### src/rtl/fsk_seq_pkg.sv
// Shared register map, bit positions and FSM state type for the FSK transmit sequencer.
package fsk_seq_pkg;

  localparam logic [1:0] REG_CTRL   = 2'd0;
  localparam logic [1:0] REG_DIV    = 2'd1;
  localparam logic [1:0] REG_DATA   = 2'd2;
  localparam logic [1:0] REG_STATUS = 2'd3;

  localparam int CTRL_EN     = 0;
  localparam int CTRL_FLUSH  = 1;
  localparam int CTRL_IRQ_EN = 2;

  localparam int STAT_BUSY    = 0;
  localparam int STAT_FULL    = 1;
  localparam int STAT_EMPTY   = 2;
  localparam int STAT_OVF     = 3;
  localparam int STAT_DONE    = 4;
  localparam int STAT_CNT_LSB = 8;
  localparam int STAT_CNT_MSB = 10;

  typedef enum logic [1:0] {IDLE, START, DATA, STOP} tx_state_t;

endpackage

### src/rtl/fsk_byte_fifo.sv
// Small synchronous byte FIFO; a push while full is dropped, flush clears all entries.
module fsk_byte_fifo #(
  parameter int DEPTH = 4
) (
  input  logic                     clk,
  input  logic                     rst,
  input  logic                     push,
  input  logic                     pop,
  input  logic                     flush,
  input  logic [7:0]               din,
  output logic [7:0]               dout,
  output logic                     full,
  output logic                     empty,
  output logic [$clog2(DEPTH):0]   count
);

  localparam int AW = $clog2(DEPTH);
  localparam logic [AW:0] FULL_CNT = (AW + 1)'(DEPTH);

  logic [7:0]    mem [DEPTH];
  logic [AW-1:0] wr_ptr;
  logic [AW-1:0] rd_ptr;
  logic          do_push;
  logic          do_pop;

  assign full    = (count == FULL_CNT);
  assign empty   = (count == '0);
  assign do_push = push && !full;
  assign do_pop  = pop && !empty;
  assign dout    = mem[rd_ptr];

  always_ff @(posedge clk) begin
    if (rst || flush) begin
      wr_ptr <= '0;
      rd_ptr <= '0;
      count  <= '0;
    end else begin
      if (do_push) wr_ptr <= wr_ptr + 1'b1;
      if (do_pop)  rd_ptr <= rd_ptr + 1'b1;
      case ({do_push, do_pop})
        2'b10:   count <= count + 1'b1;
        2'b01:   count <= count - 1'b1;
        default: count <= count;
      endcase
    end
  end

  // Storage carries no reset; only the pointers define what is valid.
  always_ff @(posedge clk) begin
    if (do_push) mem[wr_ptr] <= din;
  end

endmodule

### src/rtl/fsk_tx_sequencer.sv
// Wishbone-programmed UART-style framer driving the mark/space select of the FSK tone generator.
module fsk_tx_sequencer
  import fsk_seq_pkg::*;
#(
  parameter logic [31:0] BASE_ADDR  = 32'h3000_0000,
  parameter int          FIFO_DEPTH = 4,
  parameter logic [15:0] DIV_RESET  = 16'd99
) (
  input  logic        wb_clk_i,
  input  logic        wb_rst_i,
  input  logic        wbs_stb_i,
  input  logic        wbs_cyc_i,
  input  logic        wbs_we_i,
  input  logic [3:0]  wbs_sel_i,
  input  logic [31:0] wbs_adr_i,
  input  logic [31:0] wbs_dat_i,
  output logic        wbs_ack_o,
  output logic [31:0] wbs_dat_o,
  output logic        fsk_bit_o,
  output logic        fsk_en_o,
  output logic        irq_o
);

  localparam int CW = $clog2(FIFO_DEPTH) + 1;

  logic          hit;
  logic          acc;
  logic          wr;
  logic [1:0]    woff;
  logic          wr_ctrl;
  logic          wr_div;
  logic          wr_data;
  logic          wr_status;
  logic          enable;
  logic          irq_en;
  logic          overflow;
  logic          done;
  logic [15:0]   div;
  logic [31:0]   status_word;
  logic [31:0]   rdata;

  logic          fifo_pop;
  logic          fifo_flush;
  logic [7:0]    fifo_dout;
  logic          fifo_full;
  logic          fifo_empty;
  logic [CW-1:0] fifo_count;

  tx_state_t     state;
  tx_state_t     state_nxt;
  logic [15:0]   baud_cnt;
  logic [15:0]   baud_nxt;
  logic [15:0]   div_lat;
  logic [15:0]   div_lat_nxt;
  logic [2:0]    bit_idx;
  logic [2:0]    bit_nxt;
  logic [7:0]    shreg;
  logic [7:0]    sh_nxt;
  logic          load;
  logic          done_set;
  logic          sym_end;
  logic          busy;

  logic          unused_bits;
  assign unused_bits = ^{wbs_sel_i[3:2], wbs_adr_i[1:0], wbs_dat_i[31:16]};

  assign hit       = wbs_stb_i && wbs_cyc_i && (wbs_adr_i[31:4] == BASE_ADDR[31:4]);
  assign acc       = hit && !wbs_ack_o;
  assign wr        = acc && wbs_we_i;
  assign woff      = wbs_adr_i[3:2];
  assign wr_ctrl   = wr && (woff == REG_CTRL);
  assign wr_div    = wr && (woff == REG_DIV);
  assign wr_data   = wr && (woff == REG_DATA);
  assign wr_status = wr && (woff == REG_STATUS);
  assign fifo_flush = wr_ctrl && wbs_dat_i[CTRL_FLUSH];

  fsk_byte_fifo #(
    .DEPTH (FIFO_DEPTH)
  ) u_fifo (
    .clk   (wb_clk_i),
    .rst   (wb_rst_i),
    .push  (wr_data),
    .pop   (fifo_pop),
    .flush (fifo_flush),
    .din   (wbs_dat_i[7:0]),
    .dout  (fifo_dout),
    .full  (fifo_full),
    .empty (fifo_empty),
    .count (fifo_count)
  );

  assign busy = (state != IDLE);

  always_comb begin
    status_word = '0;
    status_word[STAT_BUSY]  = busy;
    status_word[STAT_FULL]  = fifo_full;
    status_word[STAT_EMPTY] = fifo_empty;
    status_word[STAT_OVF]   = overflow;
    status_word[STAT_DONE]  = done;
    status_word[STAT_CNT_MSB:STAT_CNT_LSB] = 3'(fifo_count);
  end

  always_comb begin
    rdata = '0;
    case (woff)
      REG_CTRL:   begin
        rdata[CTRL_EN]     = enable;
        rdata[CTRL_IRQ_EN] = irq_en;
      end
      REG_DIV:    rdata[15:0] = div;
      REG_STATUS: rdata = status_word;
      default:    rdata = '0;
    endcase
  end

  always_ff @(posedge wb_clk_i) begin
    if (wb_rst_i) begin
      wbs_ack_o <= 1'b0;
      wbs_dat_o <= '0;
    end else begin
      wbs_ack_o <= acc;
      wbs_dat_o <= (acc && !wbs_we_i) ? rdata : '0;
    end
  end

  // Sticky status: a hardware set in the same cycle as a W1C wins.
  always_ff @(posedge wb_clk_i) begin
    if (wb_rst_i) begin
      enable   <= 1'b0;
      irq_en   <= 1'b0;
      div      <= DIV_RESET;
      overflow <= 1'b0;
      done     <= 1'b0;
    end else begin
      if (wr_ctrl) begin
        enable <= wbs_dat_i[CTRL_EN];
        irq_en <= wbs_dat_i[CTRL_IRQ_EN];
      end
      if (wr_div && wbs_sel_i[0]) div[7:0]  <= wbs_dat_i[7:0];
      if (wr_div && wbs_sel_i[1]) div[15:8] <= wbs_dat_i[15:8];
      if (wr_data && fifo_full)
        overflow <= 1'b1;
      else if (wr_status && wbs_dat_i[STAT_OVF])
        overflow <= 1'b0;
      if (done_set)
        done <= 1'b1;
      else if (wr_status && wbs_dat_i[STAT_DONE])
        done <= 1'b0;
    end
  end

  assign sym_end = (baud_cnt == '0);

  always_comb begin
    state_nxt   = state;
    baud_nxt    = baud_cnt;
    bit_nxt     = bit_idx;
    sh_nxt      = shreg;
    div_lat_nxt = div_lat;
    fifo_pop    = 1'b0;
    done_set    = 1'b0;
    load        = 1'b0;
    unique case (state)
      IDLE: begin
        if (enable && !fifo_empty) load = 1'b1;
      end
      START: begin
        if (sym_end) begin
          state_nxt = DATA;
          baud_nxt  = div_lat;
          bit_nxt   = '0;
        end else begin
          baud_nxt = baud_cnt - 1'b1;
        end
      end
      DATA: begin
        if (sym_end) begin
          baud_nxt = div_lat;
          sh_nxt   = shreg >> 1;
          if (bit_idx == 3'd7) state_nxt = STOP;
          else                 bit_nxt   = bit_idx + 1'b1;
        end else begin
          baud_nxt = baud_cnt - 1'b1;
        end
      end
      STOP: begin
        if (sym_end) begin
          if (enable && !fifo_empty) begin
            load = 1'b1;
          end else begin
            state_nxt = IDLE;
            done_set  = 1'b1;
          end
        end else begin
          baud_nxt = baud_cnt - 1'b1;
        end
      end
    endcase
    // DIV is captured only here, so mid-frame writes wait for the next frame.
    if (load) begin
      fifo_pop    = 1'b1;
      state_nxt   = START;
      baud_nxt    = div;
      div_lat_nxt = div;
      sh_nxt      = fifo_dout;
      bit_nxt     = '0;
    end
  end

  always_ff @(posedge wb_clk_i) begin
    if (wb_rst_i) begin
      state    <= IDLE;
      baud_cnt <= '0;
      bit_idx  <= '0;
    end else begin
      state    <= state_nxt;
      baud_cnt <= baud_nxt;
      bit_idx  <= bit_nxt;
    end
  end

  always_ff @(posedge wb_clk_i) begin
    shreg   <= sh_nxt;
    div_lat <= div_lat_nxt;
  end

  assign fsk_en_o  = busy;
  assign fsk_bit_o = (state == DATA) ? shreg[0] : (state != START);
  assign irq_o     = done && irq_en;

endmodule

### config.mk
export PLATFORM = ihp-sg13g2
export DESIGN_NAME = fsk_tx_sequencer
export DESIGN_NICKNAME = d
export VERILOG_FILES = /design/src/rtl/fsk_seq_pkg.sv /design/src/rtl/fsk_byte_fifo.sv /design/src/rtl/fsk_tx_sequencer.sv
export SDC_FILE = /design/constraint.sdc
export NUM_CORES = 1
export LEC_CHECK = 0
export ABC_CLOCK_PERIOD_IN_PS = 3300
export CORE_UTILIZATION = 45
export DETAILED_ROUTE_END_ITERATION = 10
export DONT_BUFFER_PORTS = 1
export PLACE_DENSITY_LB_ADDON = 0.25
export RECOVER_POWER = 25
export SYNTH_ARGS = -nofsm -noshare
export SYNTH_HDL_FRONTEND = slang
export SYNTH_SLANG_ARGS = --single-unit
### constraint.sdc
create_clock -name wb_clk_i -period 3.3 [get_ports wb_clk_i]
set_clock_uncertainty 0.2 [all_clocks]
set_input_delay 0.66 -clock wb_clk_i [delete_from_list [all_inputs] [get_ports wb_clk_i]]
set_output_delay 0.66 -clock wb_clk_i [all_outputs]
set_load 0.1 [all_outputs]
==> results of run 1 <==
power groups by stage:
stage / combinational, mW / sequential [mW] / clock (mW)
2_1_floorplan: 0.0670 / 2.03 / 0
3_3_place_gp: 0.0576 / 2.03 / 0
3_5_place_dp: 0.0579 / 2.03 / 0
4_1_cts: 0.0580 / 2.01 / 2.03
5_1_grt: 0.0665 / 2.01 / 2.10
6_report: 0.0613 / 2.01 / 2.01
metal layers:
metal	GRT usage, %	vias to the layer above	part of all wire [%]
Metal1	-	2309	-
Metal2	17.58	1930	51
Metal3	12.07	77	47
Metal4	0	6	2.0
Metal5	0	-	0.075
area by class of cell:
class / instances / share of cell area, %
Timing Repair Buffer: 25 / 1.331
Clock buffer: 49 / 11.03
Multi-Input combinational cell: 393 / 35.20
Tie cell: 139 / 7.400
Inverter: 16 / 0.6388
Sequential cell: 123 / 44.20
Clock inverter: 5 / 0.1996
worst register-to-register path, delay by kind of cell, from the launching register on:
| family | cells | stage delay (ps) |
|---|---|---|
| and+or+nand+nor | 5 | 1560 |
| AOI/OAI and AO/OA | 1 | 310 |
| buffers and inverters | 1 | 240 |
| DFF | 1 | 220 |
synthesized netlist by cell type, drive strengths merged:
| cell type | number |
|---|---|
| dfrbpq | 123 |
| mux2 | 90 |
| buf | 56 |
| nor2 | 56 |
| a21oi | 31 |
| nand2 | 30 |
| nor3 | 27 |
| nor2b | 23 |
| o21ai | 19 |
| and2 | 18 |
| inv | 16 |
| nand3 | 14 |
| nor4 | 13 |
| a22oi | 12 |
| nand2b | 12 |
| xnor2 | 10 |
| mux4 | 8 |
| a21o | 6 |
| or2 | 6 |
| xor2 | 4 |
| and3 | 3 |
| nand3b | 3 |
| nand4 | 3 |
| or3 | 2 |
| a221oi | 1 |
| and4 | 1 |
| or4 | 1 |
| tiehi | 1 |
| tielo | 1 |
through the flow:
stage	worst slack, ps	utilization (%)	hold WS [ps]	cells
6_report	635.9	55.37	101.7	750
5_1_grt	414.5	55.37	112.8	750
4_1_cts	948.6	55.44	102.0	750
3_5_place_dp	664.5	49.22	93.39	696
3_3_place_gp	720.0	49.22	91.81	696
2_1_floorplan	1204	-	75.23	727
flip-flops by register name, summed over array words and instances (netlist names), named ones only:
name / count
u_fifo.mem: 32
done: 1
state: 2
irq_en: 1
wbs_dat_o: 16
wbs_ack_o: 1
bit_idx: 3
overflow: 1
shreg: 8
div_lat: 16
u_fifo.wr_ptr: 2
baud_cnt: 16
div: 16
u_fifo.rd_ptr: 2
enable: 1
u_fifo.count: 3
worst paths after layout:
path | start | end | slack [ps] | cells after the start
worst max-delay path | baud_cnt[0] | baud_cnt[10] | 640 | 7
worst min-delay path | div_lat[8] | div_lat[8] | 100 | 2
worst max register to register | baud_cnt[0] | baud_cnt[10] | 640 | 7
worst min register to register | div_lat[8] | div_lat[8] | 100 | 2
logic make-up after synthesis:
| group | after synthesis | share of synthesized area [%] |
|---|---|---|
| and+or+nand+nor | 212 | 17.34 |
| DFF | 123 | 52.64 |
| muxes | 98 | 16.93 |
| buffers and inverters | 72 | 5.152 |
| AOI/OAI and AO/OA | 69 | 6.035 |
| xor gates and xnor gates | 14 | 1.775 |
| other | 2 | 0.1268 |
==> results.md, run 1 <==
Power and ir drop:
- The combinational fraction of design power is 1.5%.
- The clock share of power is 49.2%.
- The proportion of total power due to net switching is 15.30%.
- Overall power consumption after layout is estimated at 4.082 mW.
- Summed over all nets, the switching power comes to 0.6247 mW.
- The cell leakage power is 771.6 nW.
- In this run the power density over the cells is 299.4 mW/mm2.
- Across the VDD grid, the largest voltage drop is 0.006922 V.
- Registers are responsible for 49.3% of the overall power.
- Cell internal power was estimated by the tool at 3.457 mW.

Clock tree:
- The post-cts hold buffer count is 0.
- Counting the buffers created by CTS gives 49.
- The clock net in this run drives a total of 123 sinks.
- The root buffer cell chosen for the clock tree is buf_8.
- For the worst-skew pair, the clock arrives at the later sink with an insertion delay of 370 ps.
- Post-CTS repair changed the size of 0 cells.
- The register clock-pin slew on the reported worst setup and hold paths is 20 ps.
- TritonCTS built the clock tree.
- The buffer depth of the longest clock path is 3.
- Post-CTS timing repair inserted 0 buffers for setup.
- In this run the number of H-tree levels came out at 5.

Logic synthesis:
- The average instance in the mapped netlist occupies 19.40 um2.
- The cell taking the most area after synthesis is dfrbpq_1.
- The share of the Yosys chip area taken by registers is 52.64%.
- Counting flops and latches in the post-synthesis netlist gives 123.
- By area the synthesized netlist is led by dfrbpq_1 53%, mux2_1 14%, nor2_1 3.0%, mux4_1 2.7%, buf_1 2.6%.
- The Yosys warning count is 1.
- After synthesis the cells add up to 0.01145 mm2.
- The number of distinct library cells after synthesis is 37.
- Of the post-synthesis cell area, the dominant cell type holds 52.64%.
- The cell count after synthesis came out at 590.

Worst setup path:
- The worst setup path is of the register to register kind.
- Walking the worst path, the cells encountered are nor4_1 > nand3_1 > nor3_2 > a21o_1 > buf_1 > nor2_1 > nor3_1.
- The type of element capturing the critical path is a register.
- At the worst endpoint, the arrival time is 2690 ps.
- The maximum fanout count along the critical path is 8.
- The delay contributed by the slowest stage of the critical path is 600 ps.
- The slowest stage of the critical path belongs to the cell nor4_1.
- The data required time at the worst endpoint is 3330 ps.
- The worst setup path is launched from a register.
- The buffering stage count on the worst path with inverters included is 1.
- The critical path's top delay family is simple AND/OR/NAND/NOR gates.

Detailed routing:
- The Metal3 routed wirelength is 9382 um.
- The remaining number of nets flagged by the antenna check after routing is 0.
- For this run, design rule violations remaining after detail routing come to 0.
- The number of DRC markers after the initial detailed-route iteration is 242.
- The mean number of vias per cell is 5.763.
- The pre-antenna-repair detailed-routing pass consisted of 4 iterations.
- The total number of vias is 4,322.
- The final wirelength is 20,110 um.
- The Metal4 wirelength from detailed routing is 407 um.
- Dividing the detail-routed wire length by the instance count gives 26.81 um.
- The routed length on Metal2 is 10,300 um.

Floorplan:
- The inserted tap cell count is 0.
- The floorplan step set the die height to 194.5 um.
- The total I/O pin count is 109.
- The site row count is 41.
- The core region is 0.02462 mm2.
- The horizontal die dimension is 194.5 um.
- The overall die area is 0.03783 mm2.
- The effective utilization at floorplan is 46.49%.

Final layout:
- The final instance area is 0.01363 mm2.
- The layout has 1,301 filler cells.
- In the layout the commonest cells are 123 x dfrbpq_1, 123 x tiehi, 90 x mux2_1.
- The sequential cell area in the final layout is 0.006026 mm2.
- The area of the multi-input gates is 0.004799 mm2.
- The number of antenna diodes in the final layout is 0.
- The area added between synthesis and finish is 19.10%.
- The proportion of layout cells with a drive suffix above 1 is 10.00%.
- The post-layout net count is 820.

Worst hold path:
- The path class of the tightest hold or removal check is register to register.

Outcome:
- The final reports fail on fanout limit.
- The run finished, with violations left.

Place:
- The placer congestion estimate is 0.6332.
- The cell area reported after detailed placement is 0.01212 mm2.
- The total half-perimeter wirelength after legalization and detailed placement is 14,800 um.
- The number of buffers added on ports is 0.

Global routing:
- The total routing usage reported by global routing is 7.270%.
- The total grt overflow is 0.
- The initial antenna violation count was 0.
- The via count of the first global-routing pass is 4,664.
- Entering global routing, the biggest net connects 43 pins.
- The first global-routing pass estimated 31,590 um of wire.

Timing:
- The time the final worst path needs with I/O delays and setup is 2664 ps.
- Setup violations remaining at the end of the flow were counted as 0.
- Setup repair after global routing left no endpoint under its margin.
- The number of max-fanout violations in the final report is 1.
- The hold violation total from the final report is 0.
- The final worst-path cycle share is 80.73%.
- Adding up every negative setup slack in the final design gives 0 ps.
- The slew at the pin closest to its max-slew limit is 700.8 ps.
- The headroom to the max-slew limit is 72.05%.
- The number of pins with negative max-slew slack in the final report came to 0.
- Based on the critical path, the design can be clocked at up to 375.4 MHz.

Flow run:
- Max-cap violations in this run came to 0.
Power figures use the tool's default switching activity.
==> run 2: changes to the inputs <==
--- a/config.mk
+++ b/config.mk
@@ -5,7 +5,7 @@
 export SDC_FILE = /design/constraint.sdc
 export NUM_CORES = 1
 export LEC_CHECK = 0
-export ABC_CLOCK_PERIOD_IN_PS = 3300
+export ABC_CLOCK_PERIOD_IN_PS = 2700
 export CORE_UTILIZATION = 45
 export DETAILED_ROUTE_END_ITERATION = 10
 export DONT_BUFFER_PORTS = 1
==> constraint.sdc (replaced) <==
create_clock -name wb_clk_i -period 2.7 [get_ports wb_clk_i]
set_clock_uncertainty 0.2 [all_clocks]
set_input_delay 0.54 -clock wb_clk_i [delete_from_list [all_inputs] [get_ports wb_clk_i]]
set_output_delay 0.54 -clock wb_clk_i [all_outputs]
set_load 0.1 [all_outputs]
==> run 2 against run 1 <==
Against the previous run: the flow still finishes with violations (fanout limit); setup slack got worse by 180 ps; sequential power rose by 22%; via count grew 0.39%; sequential share of layout area is 0.14 points lower; global-route usage is 0.11 points higher; power increased by 22%; maximum frequency up 19%; die area is the same; critical path type unchanged; largest power group unchanged; highest routed layer unchanged.
==> results.md, run 2 (synthesis gave the netlist of run 1 again) <==
Outcome:
- The flow ran to the end, but the final reports show violations.
- The checks that failed: fanout limit.

Place:
- The total half-perimeter wirelength after legalization and detailed placement was 14,770 um (-0.20%).
- The placer congestion estimate was 0.6337 (about the same).
- The number of buffers added on ports was 0 (unchanged).
- The count of placed standard cells including taps came to 701 (+0.72%).

Floorplan:
- The inserted tap cell count was 0 (unchanged).
- The overall die area is 0.03783 mm2 (unchanged).
- The horizontal die dimension is 194.5 um (unchanged).
- The core area is 0.02462 mm2 (unchanged).
- The total I/O pin count is 109 (unchanged).
- The effective utilization at floorplan is 46.49% (unchanged).
- The site row count is 41 (unchanged).
- The vertical die dimension is 194.5 um (unchanged).

Global routing:
- The via count of the first global-routing pass is 4,670 (+0.13%).
- The wire length of the first global-routing pass came to 31,680 um (+0.30%).
- The total grt overflow is 0 (unchanged).
- The total routing usage reported by global routing was 7.377% (+0.11 points).
- The initial antenna violation count is 0 (unchanged).
- The maximum number of pins on one net before global-route repair is 43 (unchanged).

Clock tree:
- TritonCTS built the clock tree.
- The total number of clock tree sinks was 123 (unchanged).
- The clock latency on the worst-skew pair is 380 ps (about the same).
- The register clock-pin slew on the reported worst setup and hold paths is 20 ps (about the same).
- The post-cts hold buffer count came to 0 (unchanged).
- The root buffer cell is buf_8.
- The buffer depth of the longest clock path is 3 (unchanged).
- The number of cells upsized or downsized after cts is 0 (unchanged).
- The clock buffer count from CTS was 49 (unchanged).
- The post-CTS setup-driven buffer insertion count was 0 (unchanged).
- The depth of the CTS H-tree is 5 (unchanged).

Final layout:
- Leaving out fill and tap cells, the most frequent cells in the layout are 123 x dfrbpq_1, 123 x tiehi, 90 x mux2_1.
- The area added between synthesis and finish is 19.48%.
- The number of filler cells placed in the layout came to 1,313 (+0.92%).
- The final non-filler cell total is 755 (+0.67%).
- The post-layout net count was 825 (+0.61%).
- The final antenna diode count came to 0 (unchanged).
- The area of the multi-input gates is 0.004806 mm2 (+0.15%).
- The sequential cell area in the final layout is 0.006026 mm2 (unchanged).
- More flip-flops sit in one register than any other, and that register is u_fifo.mem.
- The flip-flop count of the largest register, all copies and words added is 32 (unchanged).
- The post-layout utilization of the core was 55.54% (+0.18 points).
- The proportion of layout cells with a drive suffix above 1 was 10.07% (+0.066 points).

Worst setup path:
- The critical path startpoint category is a register.
- The maximum fanout count along the critical path came to 8 (unchanged).
- Tracing the worst setup path back leads to its startpoint at baud_cnt[0].
- The category of the critical setup timing path is register to register.
- The data required time at the worst endpoint is 2750 ps (-580 ps).
- The startpoint of the worst-slack reg-to-reg timing path is baud_cnt[0].
- The setup slack of the worst register-to-register path came to 460 ps (-180 ps).
- The type of element capturing the critical path is a register.
- The data arrival time of the critical path is 2300 ps (-390 ps).

Timing:
- The number of max-fanout violations in the final report was 1 (unchanged).
- The time the final worst path needs with I/O delays and setup is 2242 ps (-422.3 ps).
- Setup repair after global routing left no endpoint under its margin.
- The final-layout worst hold slack is 22.29 ps (-79.39 ps).
- The slew at the pin closest to its max-slew limit is 600.8 ps (-99.92 ps).
- The setup-violating endpoint count in the final report is 0 (unchanged).
- The number of pins with negative max-slew slack in the final report came to 0 (unchanged).
- The total negative slack for setup checks was 0 ps (unchanged).
- The peak clock frequency supported by timing is 446.1 MHz (+19%).
- The final worst-path cycle share is 83.03% (+2.3 points).
- The hold violation total from the final report is 0 (unchanged).
- The headroom to the max-slew limit is 76.04% (+4.0 points).

Power and ir drop:
- The maximum VDD drop is 0.002660 V (-62%).
- The total power divided by cell area is 365.4 mW/mm2 (+22%).
- The sum of internal, switching and leakage power is 4.997 mW (+22%).
- The cell leakage power is 764.4 nW (-0.94%).

Detailed routing:
- The per-cell routed wire length is 26.78 um (about the same).
- The total number of vias is 4,339 (+0.39%).
- The remaining number of nets flagged by the antenna check after routing is 0 (unchanged).
- The number of detailed-routing iterations run before antenna repair is 4 (unchanged).
- The number of DRC markers after the initial detailed-route iteration was 213 (-12%).
- The Metal4 wirelength from detailed routing came to 214 um (-47%).
- The Metal3 routed wirelength is 9335 um (-0.50%).
- The mean number of vias per cell is 5.747 (-0.27%).
- The final wirelength is 20,220 um (+0.57%).
- The number of design rule violations left after detail routing is 0 (unchanged).
- The routed length on Metal2 is 10,660 um (+3.5%).

Flow run:
- The count of max-cap constraint violations is 0 (unchanged).

Worst hold path:
- The launch point of the worst hold path is wb_rst_i.
- The kind of path behind the tightest hold check is input pin to register.
-- run 2: changes by cell type in the layout (fill, tap and decap cells not counted), sizes merged --
| cell | previous run | this run |
|---|---|---|
| buf | 74 | 79 |
-- run 2: metal layers --
metal,up-vias,share of wire [%],GRT usage [%]
Metal5,-,0.030,0
Metal4,2,1.1,0
Metal3,51,46,12.03
Metal2,1965,53,18.13
Metal1,2321,-,-
-- run 2: power breakdown --
group          internal [mW]   switching, mW  total [mW]
clock                   1.76           0.701        2.46
sequential              2.46  0.000000000406        2.46
combinational        0.00543          0.0699      0.0754
-- run 2: final timing paths --
kind | to | cells after the start
worst min-delay path | div[3] | 1
worst max-delay path | shreg[1] | 7
worst min register to register | div_lat[8] | 2
worst max register to register | shreg[1] | 7
-- run 2: worst max-delay path: stages (launching register included) --
cell and delay [ps]:
dfrbpq_1 220, nor4_1 530, and4_1 280, a21o_1 200
buf_1 150, buf_1 220, mux2_1 220, mux2_1 110
-- run 2: layout make-up --
class | instances | share of cell area, %
Clock buffer | 49 | 11.00
Clock inverter | 5 | 0.1990
Inverter | 16 | 0.6368
Multi-Input combinational cell | 393 | 35.14
Sequential cell | 123 | 44.06
Tie cell | 139 | 7.376
Timing Repair Buffer | 30 | 1.592
-- run 2: metrics by stage --
| step | setup WS (ps) | instance area [um2] |
|---|---|---|
| 2_1_floorplan | 724.2 | 12440 |
| 3_3_place_gp | 465.8 | 12160 |
| 3_5_place_dp | 433.7 | 12160 |
| 4_1_cts | 579.1 | 13690 |
| 5_1_grt | 281.4 | 13680 |
| 6_report | 458.2 | 13680 |
==> run 3: changes to the inputs <==
--- a/config.mk
+++ b/config.mk
@@ -5,7 +5,7 @@
 export SDC_FILE = /design/constraint.sdc
 export NUM_CORES = 1
 export LEC_CHECK = 0
-export ABC_CLOCK_PERIOD_IN_PS = 2700
+export ABC_CLOCK_PERIOD_IN_PS = 1900
 export CORE_UTILIZATION = 45
 export DETAILED_ROUTE_END_ITERATION = 10
 export DONT_BUFFER_PORTS = 1
==> constraint.sdc (replaced) <==
create_clock -name wb_clk_i -period 1.9 [get_ports wb_clk_i]
set_clock_uncertainty 0.2 [all_clocks]
set_input_delay 0.38 -clock wb_clk_i [delete_from_list [all_inputs] [get_ports wb_clk_i]]
set_output_delay 0.38 -clock wb_clk_i [all_outputs]
set_load 0.1 [all_outputs]
==> run 3 against run 2 <==
Against the previous run: the run still ends with fanout limit unresolved; flip-flop and latch count unchanged; clock power increased by 42%; critical path depth decreased by 1; via count increased by 4.0%; setup slack got worse by 340 ps; core utilization increased by 2.6 points; wire length increased by 7.8%; hold slack got worse by 8.5 ps; sequential power increased by 42%; global-route usage increased by 0.29 points; register-to-register slack got worse by 340 ps; power increased by 43%; critical path type unchanged; critical endpoint is now shreg[3]; largest cell class unchanged; largest power group unchanged.
==> results.md, run 3 (synthesis gave the netlist of run 1 again) <==
Worst setup path:
- The count of cell instances traversed by the critical path is 6 (-1).
- The data arrival time of the critical path is 1830 ps (-470 ps).
- The data required time at the worst endpoint is 1950 ps (-800 ps).
- The setup slack of the worst register-to-register path was 120 ps (-340 ps).
- The buffering stage count on the worst path with inverters included is 0 (-2).
- The category of the critical setup timing path is register to register.
- The critical path's top delay family is simple AND/OR/NAND/NOR gates.
- The delay contributed by the slowest stage of the critical path is 270 ps (-260 ps).
- The critical path goes through nor4_2 > nand3_1 > nor3_2 > a21o_1 > a22oi_1 > mux2_1.
- The startpoint identified for the worst register-to-register timing path is baud_cnt[0].
- The maximum fanout count along the critical path is 7 (-1).
- STA classifies the critical path startpoint as a register.
- The type of element capturing the critical path is a register.
- The capture instance of the worst register-to-register path is shreg[3].
- The standard cell with the maximum stage delay on the critical path is nor4_2.
- The depth of the worst register-to-register path came to 6 (-1).

Worst hold path:
- The worst hold path belongs to the class input pin to register.
- The destination of the worst hold path is overflow.
- The hold-critical path depth is 3 (+2).
- The launch point of the worst hold path is wbs_adr_i[2].

Final layout:
- The final antenna diode count is 0 (unchanged).
- The number of filler cells placed in the layout is 1,249 (-4.9%).
- The flip-flop count of the largest register, all copies and words added is 32 (unchanged).
- The top register by number of flip-flops is u_fifo.mem.
- The post-layout utilization of the core is 58.15% (+2.6 points).
- From synthesis to final layout, the design area changed by 25.09%.
- The post-layout net count was 871 (+5.6%).
- In the layout the commonest cells are 123 x dfrbpq_1, 123 x tiehi, 90 x mux2_1.
- The proportion of layout cells with a drive suffix above 1 is 11.24% (+1.2 points).

Global routing:
- The total grt overflow is 0 (unchanged).
- The wire length of the first global-routing pass is 33,190 um (+4.8%).
- The via count of the first global-routing pass is 4,845 (+3.7%).
- The maximum number of pins on one net before global-route repair is 40 (-7.0%).
- The initial antenna violation count is 0 (unchanged).
- The total routing usage reported by global routing is 7.664% (+0.29 points).

Detailed routing:
- The Metal4 wirelength from detailed routing was 331 um (+55%).
- The final wirelength is 21,800 um (+7.8%).
- The number of detailed-routing iterations run before antenna repair was 4 (unchanged).
- The mean number of vias per cell is 5.632 (-2.0%).
- The routed length on Metal2 came to 11,560 um (+8.4%).
- The remaining number of nets flagged by the antenna check after routing is 0 (unchanged).
- The number of design rule violations left after detail routing is 0 (unchanged).
- The per-cell routed wire length is 27.22 um (+1.6%).
- The number of DRC markers after the initial detailed-route iteration came to 222 (+4.2%).
- The Metal3 routed wirelength is 9914 um (+6.2%).
- The total number of vias is 4,511 (+4.0%).

Clock tree:
- The depth of the CTS H-tree is 5 (unchanged).
- The register clock-pin slew on the reported worst setup and hold paths is 20 ps (about the same).
- The post-CTS setup-driven buffer insertion count is 0 (unchanged).
- CTS placed an instance of buf_8 at the clock tree root.
- The clock buffer count from CTS is 49 (unchanged).
- The buffer depth of the longest clock path is 3 (unchanged).
- The clock latency on the worst-skew pair came to 370 ps (about the same).
- TritonCTS built the clock tree.
- The total number of clock tree sinks is 123 (unchanged).

Power and ir drop:
- The maximum VDD drop is 0.006125 V (+130%).
- The total power divided by cell area was 499.4 mW/mm2 (+37%).
- The cell leakage power is 742.0 nW (-2.9%).

Floorplan:
- The inserted tap cell count is 0 (unchanged).
- The vertical die dimension is 194.5 um (unchanged).
- The total I/O pin count is 109 (unchanged).
- The overall die area is 0.03783 mm2 (unchanged).
- The site row count is 41 (unchanged).
- The effective utilization at floorplan is 46.49% (unchanged).
- The horizontal die dimension was 194.5 um (unchanged).
- The core area came to 0.02462 mm2 (unchanged).

Place:
- The number of buffers added on ports is 0 (unchanged).
- The placer congestion estimate is 0.6383 (+0.73%).
- The total half-perimeter wirelength after legalization and detailed placement is 15,230 um (+3.1%).
- The setup slack at placement is 6.466 ps (-427.3 ps).

Flow run:
- The count of max-cap constraint violations is 0 (unchanged).

Timing:
- The slew at the pin closest to its max-slew limit is 446.7 ps (-154.2 ps).
- The peak clock frequency supported by timing is 561.4 MHz (+26%).
- The hold violation total from the final report is 0 (unchanged).
- Setup repair after global routing left no endpoint under its margin.
- The number of pins with negative max-slew slack in the final report is 0 (unchanged).
- The final worst-path cycle share is 93.76% (+11 points).
- The setup-violating endpoint count in the final report is 0 (unchanged).
- The total negative slack for setup checks came to 0 ps (unchanged).
- The number of max-fanout violations in the final report is 1 (unchanged).
- The time the final worst path needs with I/O delays and setup is 1781 ps (-460.4 ps).
- The worst setup margin was 118.6 ps (-339.6 ps).
- The headroom to the max-slew limit is 82.19% (+6.1 points).

Outcome:
- The flow ran to the end, but the final reports show violations.
- The checks that failed: fanout limit.
-- run 3: cell count changes in the layout (fill, tap and decap cells not counted), sizes merged --
cell,before,now
dlygate4sd3,0,24
buf,79,101
-- run 3: per-stage QoR --
| stage | cells | hold WS, ps | instance area, um2 | power (mW) |
|---|---|---|---|---|
| floorplan | 727 | 75.23 | 12440 | 3.641 |
| detailed placement | 715 | 95.96 | 12350 | 3.625 |
| CTS | 788 | 0.3574 | 14190 | 7.162 |
| global placement | 715 | 91.52 | 12350 | 3.624 |
| finish | 801 | 13.79 | 14320 | 7.151 |
| global route | 801 | 0.3914 | 14320 | 7.328 |
-- run 3: worst max path at each step --
stage,from,slack (ps),endpoint
3_3_place_gp,wbs_adr_i[27],40,u_fifo.mem[0][6]
4_1_cts,state[1],50,fsk_bit_o
3_5_place_dp,wbs_adr_i[27],6,u_fifo.mem[1][6]
5_1_grt,u_fifo.count[0],20,bit_idx[0]
6_report,baud_cnt[0],120,shreg[3]
2_1_floorplan,wbs_adr_i[27],80,u_fifo.mem[0][0]
-- run 3: cell type report --
cell class	instances	area (um2)	area share (%)
tie cells	139	1009	7.045
inverters	16	87.09	0.6082
repair buffers	76	847.3	5.917
clock buffers	49	1504	10.50
flip-flops and latches	123	6026	42.08
clock inverters	5	27.22	0.1901
multi-input cells	393	4819	33.65
-- run 3: repair_timing --
| item | CTS | global route |
|---|---|---|
| gates resized for setup | 0 | 3 |
| setup endpoints to repair | 0 | 4 |
| hold buffers | 19 | 5 |
| endpoints found under the hold margin | 79 | 5 |
-- run 3: metal layers --
metal	track usage, %	part of all wire, %
Metal5	0	0
Metal4	0	1.5
Metal3	12.52	45
Metal2	18.80	53
-- run 3: power by group --
group	internal, mW	switching [mW]
clock network	2.50	0.991
registers	3.50	0.000000000583
logic	0.0369	0.127
-- run 3: worst register-to-register path, delay by kind of cell, from the launching register on --
family	cells	stage delay, ps
compound gates	2	380
flops	1	230
simple gates	3	650
mux	1	210
